[src/rtl/mp3_pkg.sv]
// Shared types and constants for the VS1003 serial-bus scheduler.
// Frame helper builds a 32-bit SCI write frame.
package mp3_pkg;

   typedef enum logic [1:0] {
      ST_IDLE,
      ST_SCI_SHIFT,
      ST_SDI_SHIFT,
      ST_GAP
   } state_e;

   localparam logic [7:0]  SCI_WRITE_OP  = 8'h02;
   localparam logic [7:0]  SCI_MODE_ADDR = 8'h00;
   localparam logic [7:0]  SCI_VOL_ADDR  = 8'h0B;
   localparam logic [15:0] MODE_SOFTRST  = 16'h0804;

   localparam int unsigned SCI_FRAME_W = 32;
   localparam int unsigned SDI_FRAME_W = 16;

   function automatic logic [31:0] sci_frame(input logic [7:0] addr, input logic [15:0] data);
      return {SCI_WRITE_OP, addr, data};
   endfunction

endpackage

[src/rtl/mp3_spi_shift.sv]
// MSB-first shifter for SCI (32-bit) and SDI (16-bit) words; two clk_1M cycles per bit.
// done_o flags the SCK-high half of the final bit.
module mp3_spi_shift
   import mp3_pkg::*;
(
   input  logic        clk_1M,
   input  logic        rst,
   input  logic        load_i,
   input  logic        len32_i,
   input  logic [31:0] data_i,
   output logic        si_o,
   output logic        sck_o,
   output logic        done_o
);

   logic [31:0] sh_q, sh_d;
   logic [4:0]  cnt_q, cnt_d;
   logic        ph_q, ph_d;
   logic        act_q, act_d;

   always_comb begin
      sh_d  = sh_q;
      cnt_d = cnt_q;
      ph_d  = ph_q;
      act_d = act_q;
      if (load_i) begin
         sh_d  = data_i;
         cnt_d = len32_i ? 5'(SCI_FRAME_W - 1) : 5'(SDI_FRAME_W - 1);
         ph_d  = 1'b0;
         act_d = 1'b1;
      end else if (act_q) begin
         if (!ph_q) begin
            ph_d = 1'b1;
         end else begin
            ph_d  = 1'b0;
            sh_d  = {sh_q[30:0], 1'b0};
            cnt_d = cnt_q - 5'd1;
            if (cnt_q == 5'd0) act_d = 1'b0;
         end
      end
   end

   always_ff @(posedge clk_1M) begin
      if (rst) begin
         sh_q  <= '0;
         cnt_q <= '0;
         ph_q  <= 1'b0;
         act_q <= 1'b0;
      end else begin
         sh_q  <= sh_d;
         cnt_q <= cnt_d;
         ph_q  <= ph_d;
         act_q <= act_d;
      end
   end

   assign si_o   = act_q & sh_q[31];
   assign sck_o  = act_q & ph_q;
   assign done_o = act_q & ph_q & (cnt_q == 5'd0);

endmodule

[src/rtl/mp3_bus_sched.sv]
// VS1003 bus scheduler: shares SI/SCK between SCI volume writes and SDI audio words, paced on DREQ.
// Optional MP3_SCHED_SOFTRST_EN adds a soft-reset SCI frame request (srst_req).
module mp3_bus_sched
   import mp3_pkg::*;
#(
   parameter logic [7:0]  VOL_ADDR = SCI_VOL_ADDR,
   parameter int unsigned GAP_CYC  = 2
) (
   input  logic        clk_1M,
   input  logic        rst,
   input  logic        enable,
   input  logic        DREQ,
   input  logic        vol_req,
   input  logic [15:0] vol_val,
   output logic        vol_busy,
`ifdef MP3_SCHED_SOFTRST_EN
   input  logic        srst_req,
`endif
   input  logic        dat_valid,
   input  logic [15:0] dat_word,
   output logic        dat_ready,
   output logic        XCS,
   output logic        XDCS,
   output logic        SI,
   output logic        SCK
);

   // The IDLE arbitration cycle is the last of the GAP_CYC deselected cycles.
   localparam logic [3:0] GAP_LOAD = 4'(GAP_CYC - 2);

   state_e      state_q, state_d;
   logic        pend_q, pend_d;
   logic [15:0] pend_val_q, pend_val_d;
   logic [3:0]  gap_q, gap_d;
   logic        rdy_q, rdy_d;
   logic        dreq_q;
   logic        load, len32, done;
   logic [31:0] frame;
`ifdef MP3_SCHED_SOFTRST_EN
   logic        pend_srst_q, pend_srst_d;
   logic        srst_wait_q, srst_wait_d;
`endif

   always_comb begin
      state_d    = state_q;
      pend_d     = pend_q;
      pend_val_d = pend_val_q;
      gap_d      = gap_q;
      rdy_d      = 1'b0;
      load       = 1'b0;
      len32      = 1'b0;
      frame      = '0;
`ifdef MP3_SCHED_SOFTRST_EN
      pend_srst_d = pend_srst_q | srst_req;
      srst_wait_d = srst_wait_q;
`endif
      case (state_q)
         ST_IDLE: begin
`ifdef MP3_SCHED_SOFTRST_EN
            // After a soft reset hold off until the decoder drops DREQ once.
            if (srst_wait_q) begin
               if (!dreq_q) srst_wait_d = 1'b0;
            end else if (dreq_q && pend_srst_q) begin
               state_d     = ST_SCI_SHIFT;
               load        = 1'b1;
               len32       = 1'b1;
               frame       = sci_frame(SCI_MODE_ADDR, MODE_SOFTRST);
               pend_srst_d = srst_req;
               srst_wait_d = 1'b1;
            end else
`endif
            if (dreq_q && pend_q) begin
               state_d = ST_SCI_SHIFT;
               load    = 1'b1;
               len32   = 1'b1;
               frame   = sci_frame(VOL_ADDR, pend_val_q);
               pend_d  = 1'b0;
            end else if (dreq_q && enable && dat_valid) begin
               state_d = ST_SDI_SHIFT;
               load    = 1'b1;
               frame   = {dat_word, 16'h0000};
               rdy_d   = 1'b1;
            end
         end
         ST_SCI_SHIFT, ST_SDI_SHIFT: begin
            if (done) begin
               if (GAP_CYC > 1) begin
                  state_d = ST_GAP;
                  gap_d   = GAP_LOAD;
               end else begin
                  state_d = ST_IDLE;
               end
            end
         end
         ST_GAP: begin
            if (gap_q == 4'd0) state_d = ST_IDLE;
            else               gap_d   = gap_q - 4'd1;
         end
         default: state_d = ST_IDLE;
      endcase
      // A request in the launch cycle re-arms for a following frame.
      if (vol_req) begin
         pend_d     = 1'b1;
         pend_val_d = vol_val;
      end
   end

   always_ff @(posedge clk_1M) begin
      if (rst) begin
         state_q    <= ST_IDLE;
         pend_q     <= 1'b0;
         pend_val_q <= '0;
         gap_q      <= '0;
         rdy_q      <= 1'b0;
         dreq_q     <= 1'b0;
`ifdef MP3_SCHED_SOFTRST_EN
         pend_srst_q <= 1'b0;
         srst_wait_q <= 1'b0;
`endif
      end else begin
         state_q    <= state_d;
         pend_q     <= pend_d;
         pend_val_q <= pend_val_d;
         gap_q      <= gap_d;
         rdy_q      <= rdy_d;
         dreq_q     <= DREQ;
`ifdef MP3_SCHED_SOFTRST_EN
         pend_srst_q <= pend_srst_d;
         srst_wait_q <= srst_wait_d;
`endif
      end
   end

   mp3_spi_shift u_shift (
      .clk_1M  (clk_1M),
      .rst     (rst),
      .load_i  (load),
      .len32_i (len32),
      .data_i  (frame),
      .si_o    (SI),
      .sck_o   (SCK),
      .done_o  (done)
   );

   assign XCS       = (state_q != ST_SCI_SHIFT);
   assign XDCS      = (state_q != ST_SDI_SHIFT);
   assign dat_ready = rdy_q;
`ifdef MP3_SCHED_SOFTRST_EN
   assign vol_busy  = pend_q | pend_srst_q | (state_q == ST_SCI_SHIFT);
`else
   assign vol_busy  = pend_q | (state_q == ST_SCI_SHIFT);
`endif

endmodule

[config.mk]
export PLATFORM = asap7
export DESIGN_NAME = mp3_bus_sched
export DESIGN_NICKNAME = d
export VERILOG_FILES = /design/src/rtl/mp3_pkg.sv /design/src/rtl/mp3_spi_shift.sv /design/src/rtl/mp3_bus_sched.sv
export SDC_FILE = /design/constraint.sdc
export NUM_CORES = 1
export LEC_CHECK = 0
export ABC_AREA = 1
export BUFFER_PORTS_ARGS = -buffer_cell BUFx2_ASAP7_75t_R
export CAP_MARGIN = 20
export CORE_MARGIN = 1.2
export CORE_UTILIZATION = 45
export CORNER = BC
export DETAILED_ROUTE_END_ITERATION = 16
export PLACE_DENSITY = 0.66
export SYNTH_ARGS = -nofsm -noshare
export SYNTH_HDL_FRONTEND = slang
export SYNTH_SLANG_ARGS = --single-unit
[constraint.sdc]
# times in ps, capacitances in fF
create_clock -name clk_1M -period 227 [get_ports clk_1M]
set_clock_uncertainty 10 [all_clocks]
set_input_delay 22.7 -clock clk_1M [delete_from_list [all_inputs] [get_ports clk_1M]]
set_output_delay 22.7 -clock clk_1M [all_outputs]
set_load 1 [all_outputs]
-- After elaboration in Yosys (flattened, before gate mapping)
Index checks and enable logic that the tools add are counted.
- register bits: 64
- input bits: 38
- output and inout port bits: 6
- word-level logic and storage cells: 75
- add/subtract/negate cells: 2
- eq/ne operators: 9
- mux-type cells: 31
- bitwise logic cells: 5
- reductions and logical operators: 18
- operator list (kind ; number):
    2-to-1 mux 32 bit ; 6
    2-to-1 mux 5 bit ; 4
    2-to-1 mux 1 bit ; 13
    nonzero test 2 bit ; 5
    2-to-1 mux 2 bit ; 4
    2-to-1 mux 4 bit ; 2
    inequality test 2 bit, second input constant ; 4
    one-hot mux 4 bit (2 select lines) ; 1
    one-hot mux 2 bit (3 select lines) ; 1
    AND reduction 3 bit ; 2
    zero test 5 bit ; 1
    subtractor 5 x 1 -> 5 bit, second input constant ; 1
    == test 2 bit, second input constant ; 2
    zero test 4 bit ; 1
    AND reduction 2 bit ; 2
    OR reduction 2 bit ; 2
    subtractor 4 x 1 -> 4 bit, second input constant ; 1
    bitwise AND 1 bit ; 3
    logical AND 1 bit ; 3
    inequality test 3 bit, second input constant ; 1
    OR reduction 3 bit ; 1
    == test 2 x 1 -> 1 bit, second input constant ; 1
    zero test 2 bit ; 1
    inequality test 2 x 1 -> 1 bit, second input constant ; 1
    2 further kinds ; 2

-- Longest topological paths before layout
- depth in word-level cells: 7
- depth in mapped cells: 8

-- Cells and area by module
A second synthesis with hierarchy kept.
- cell total of the unflattened synthesis: 376
- area total of the unflattened synthesis: 49.280 um2
- by module, submodules not included (module ; instances ; cells an instance ; area an instance (um2) ; seq. area each (um2)):
    mp3_spi_shift ; 1 ; 220 ; 29.262 ; 11.372
    mp3_bus_sched ; 1 ; 156 ; 20.018 ; 7.290

-- Worst setup path after synthesis
Ideal clock, no wire load.
- path type: flip-flop to flip-flop
- from: reg dreq_q
- to: reg u_shift.sh_q[26]
- arrival: 160.1 ps
- required time: 201.8 ps
- slack: 41.7 ps
- stages on the path, launching flop included: 8
- clock period less this slack: 185.3 ps
- path through: DFFHQNx1 > INVx5 > NAND2x2 > NAND2x2 > AOI21x1 > BUFx6f > AO21x2 > NOR2x2
- cells in the longest elaborated chain, start to end: 7
- elaborated cells between the ends (all ways): 13
- those cells by class: mux: 7; reduce/logical: 6
- RTL lines (item ; RTL line ; text):
    from (decl) ; mp3_bus_sched.sv:36 ; logic dreq_q;
    from (signal assigned) ; mp3_bus_sched.sv:115 ; dreq_q <= 1'b0;
    from (signal assigned) ; mp3_bus_sched.sv:126 ; dreq_q <= DREQ;
    logical AND 1 bit (2 in a row) ; mp3_bus_sched.sv:78 ; end else if (dreq_q && enable && dat_valid) begin
    2-to-1 mux 1 bit ; mp3_bus_sched.sv:78 ;
    2-to-1 mux 1 bit ; mp3_bus_sched.sv:72 ; if (dreq_q && pend_q) begin
    2-to-1 mux 1 bit ; mp3_bus_sched.sv:57 ; case (state_q)
    nonzero test 2 bit (no line) ; - ;
    AND reduction 2 bit (no line) ; - ;
    to (signal assigned) ; mp3_spi_shift.sv:45 ; sh_q <= '0;
    to (signal assigned) ; mp3_spi_shift.sv:50 ; sh_q <= sh_d;
    to (decl) ; mp3_spi_shift.sv:16 ; logic [31:0] sh_q, sh_d;
Several ways; a longest one is shown, not always the timed one.
A chain may end at the register's enable or synchronous reset.

-- Worst setup path in the final report
- from: reg u_shift.act_q
- to: out SCK
- cells in the longest elaborated chain, start to end: 1
- RTL lines (item ; RTL line ; text):
    from (decl) ; mp3_spi_shift.sv:19 ; logic act_q, act_d;
    from (signal assigned) ; mp3_spi_shift.sv:53 ; act_q <= act_d;
    bitwise AND 1 bit ; mp3_spi_shift.sv:58 ; assign sck_o = act_q & ph_q;
    to (decl) ; mp3_bus_sched.sv:25 ; output logic SCK
No other way between the ends.

==> results.md <==
* Status: finished clean
* Worst path cell trace: NOR2x2, BUFx3, BUFx2
* Top_reg_cell synth: DFFHQNx1
* Final setup vio count at 0
* Synth area leader: DFFHQNx1
* Total power at between 1 and 1.5 mW
* Final hold vios at 0
* M4 Routed Length at approximately 50 µm
* HPWL after DPL at 596 µm
* Critical Path AT at about 180 ps
* Row cnt at 38
* Crit-path leading delay family: buffers and inverters
* Vias in the first global route at 3560
* FF-to-FF setup slack at around 35 ps
* Gpl congestion at approximately 0.53
* Final Max Slew Viols at 0
* Largest net degree at the start of global routing at 44
* Crit Path Max Fanout at 18
* Critical Path Stages at 3
* First-pass GRT wire length at 1540 µm
* DRC Markers at 0
* Area delta synth->final at 23.8%
* Top-level I/O count at 44
* Setup TNS Final at 0 ps
* Least-Margin Pin Slew at 116 ps
* Mapped cell area at ~50 µm²
* Nets at 536
* Hold Path Stages at 4
* Die X at around 13 µm
* Initial DRC count at 50
* Total gr overflow at 0
* M2 wire length at between 300 and 400 µm
* Final wirelength at between 900 and 1000 µm
* Tot GR Track Use at under 10%
* Dominant cells by area after synthesis: DFFHQNx1 (37%), AOI22x1 (7.8%), NAND2x1 (7.3%), OA21x2 (7.1%), NOR2x2 (6.0%)
* DR WL M3 at between 400 and 500 µm
* Starting density of the core at 46.9%
* Maximum VDD drop at 8.41 mV
* Drt wl/cell at between 1.5 and 2 µm
* CTS tree: built
* Crit-path slowest cell: DFFHQNx2
* Post-route clock period utilization at 95.2%
* Crit path kind: reg2out
* Async SR Flop Fraction at 0%
* Skew-Pair Late Insertion Delay at around 47 ps
* RSZ-0062 raised after global routing: no
* Mapped Cells at 376
* Clock slew at reported path FFs at ~27 ps
* Clock root buffer: BUFx2
* Seq/Total Area, Yosys at between 30 and 40%
* Die height at ~13 µm
* Clk sinks at between 60 and 70
* Pwr Density at around 22000 nW/µm²
* DIE AREA at ~170 µm²
* DRT Pass-1 Iters at 4
* Most frequent cells in the layout: BUFx2 (132), DFFHQNx1 (63), NAND2x1 (42)
* Slowest stage delay, CP at roughly 55 ps
* Core area at 108 µm²
* Synth cell types at 31
* Vias after detailed routing at 3482
* Synthesized Nets at ~410
* Share of layout cells above drive strength 1 at between 40% and 50%
* DR vias/cell at 6.01
* DR top layer: M5
* Seq cells post-synth at 64
* LEAKAGE at 38.9 nW
* Most common cell after layout, fill and taps aside: BUFx2
* Max Cap Viol at 0
* Worst endpoint required time at a little under 200 ps
* Final min period at between 200 and 250 ps
* Crit end category: output pin
* CP startpoint kind: flop
* Slew HR at 63.8%
* Synth warn at 1
* Diodes inserted at 0
* Hold WC Path Type: in2reg
* IO Port Bufs at 43
* Reg2Reg Depth at 7
* CP bufs+invs at 2
* CTS Buf Count at 9
* Routed Antenna Nets at 0
* CTS H-tree lvls at 3
* Post-synth top area share at 36.8%
* Clock Path Buffers at 2
* Synthesized area per cell at roughly 0.13 µm²
* Fmax at about 4600 MHz
## power breakdown
part           switching (mW)  internal, mW
Sequential             0.0390         0.499
Clock                   0.178         0.211
Combinational           0.242         0.189
## worst register-to-register path, stage delays in order (launching register included)
cell	delay (ps)
DFFHQNx1	55
INVx5	15
NAND2x2	14
NAND2x2	17
AOI21x1	10
BUFx6f	23
AO21x2	35
NOR2x2	7
## stage by stage
step                cells  util, %  hold slack [ps]  setup slack [ps]  instance area, µm²
global route          579     58.0           -0.191              2.25                62.7
CTS                   570     57.4            0.159              3.84                62.0
detailed placement    483     50.7             26.8              34.3                54.8
floorplan             376        -             14.9              41.7                50.7
global placement      483     50.7             26.7              35.7                54.8
finish                579     58.0             2.27              10.9                62.7
## cells in the mapped netlist, types with 2 or more instances
master    number
XOR2x2         2
NAND2x1       42
INVx2          4
AOI21x1       18
OAI21x1       10
AND2x2         4
AOI22x1       27
NAND2x2        6
NOR2x2        21
BUFx2         12
OA21x2        35
BUFx6f         8
AND3x1         3
AO21x2        12
AND2x4         2
NOR2x1        34
INVx1         30
AOI211x1       2
DFFHQNx1      64
NAND3x1        4
OR2x2          2
AO21x1        25
## per-layer routing
metal | GRT usage [%] | vias up
M1 | - | 1488
M2 | 15.5 | 1854
M3 | 13.9 | 109
M4 | 2.05 | 31
M5 | 2.55 | 0
M6 | 0 | 0
M7 | 0 | -
## kinds of logic after synthesis
| logic type | Yosys count | synth area share, % |
|---|---|---|
| XOR/XNOR | 2 | 0.633 |
| AO/OA/AOI/OAI | 130 | 28.9 |
| AND/OR/NAND/NOR | 122 | 25.8 |
| flip-flops | 64 | 36.8 |
| buffers and inverters | 58 | 7.83 |
## final cells by class
class | instances | area (µm²)
clock buffer | 12 | 1.76
clock inverter | 4 | 0.335
fill | 575 | 45.3
inverter | 36 | 1.72
multi-input combinational | 254 | 28.0
sequential | 64 | 18.7
tap | 76 | 2.22
timing repair buffer | 133 | 9.96
## final timing paths
| path | to | start |
|---|---|---|
| min | pend_val_q[7] | vol_val[7] |
| min reg2reg | u_shift.sh_q[0] | u_shift.sh_q[0] |
| max reg2reg | u_shift.sh_q[13] | dreq_q |
| max | SCK | u_shift.act_q |
## sequential cells by signal, summed over array words and instances, names as in the netlist
register	count
dat_ready	1
dreq_q	1
gap_q	4
pend_q	1
pend_val_q	16
state_q	2
u_shift.act_q	1
u_shift.cnt_q	5
u_shift.ph_q	1
u_shift.sh_q	32
## repair_timing
action                                 CTS  global route
setup buffers                            0             0
endpoints found under the hold margin   34             9
hold buffers                            71             9
resized for setup                        0             1
setup endpoints to repair                0             1
(Power assumes the default switching activity.)
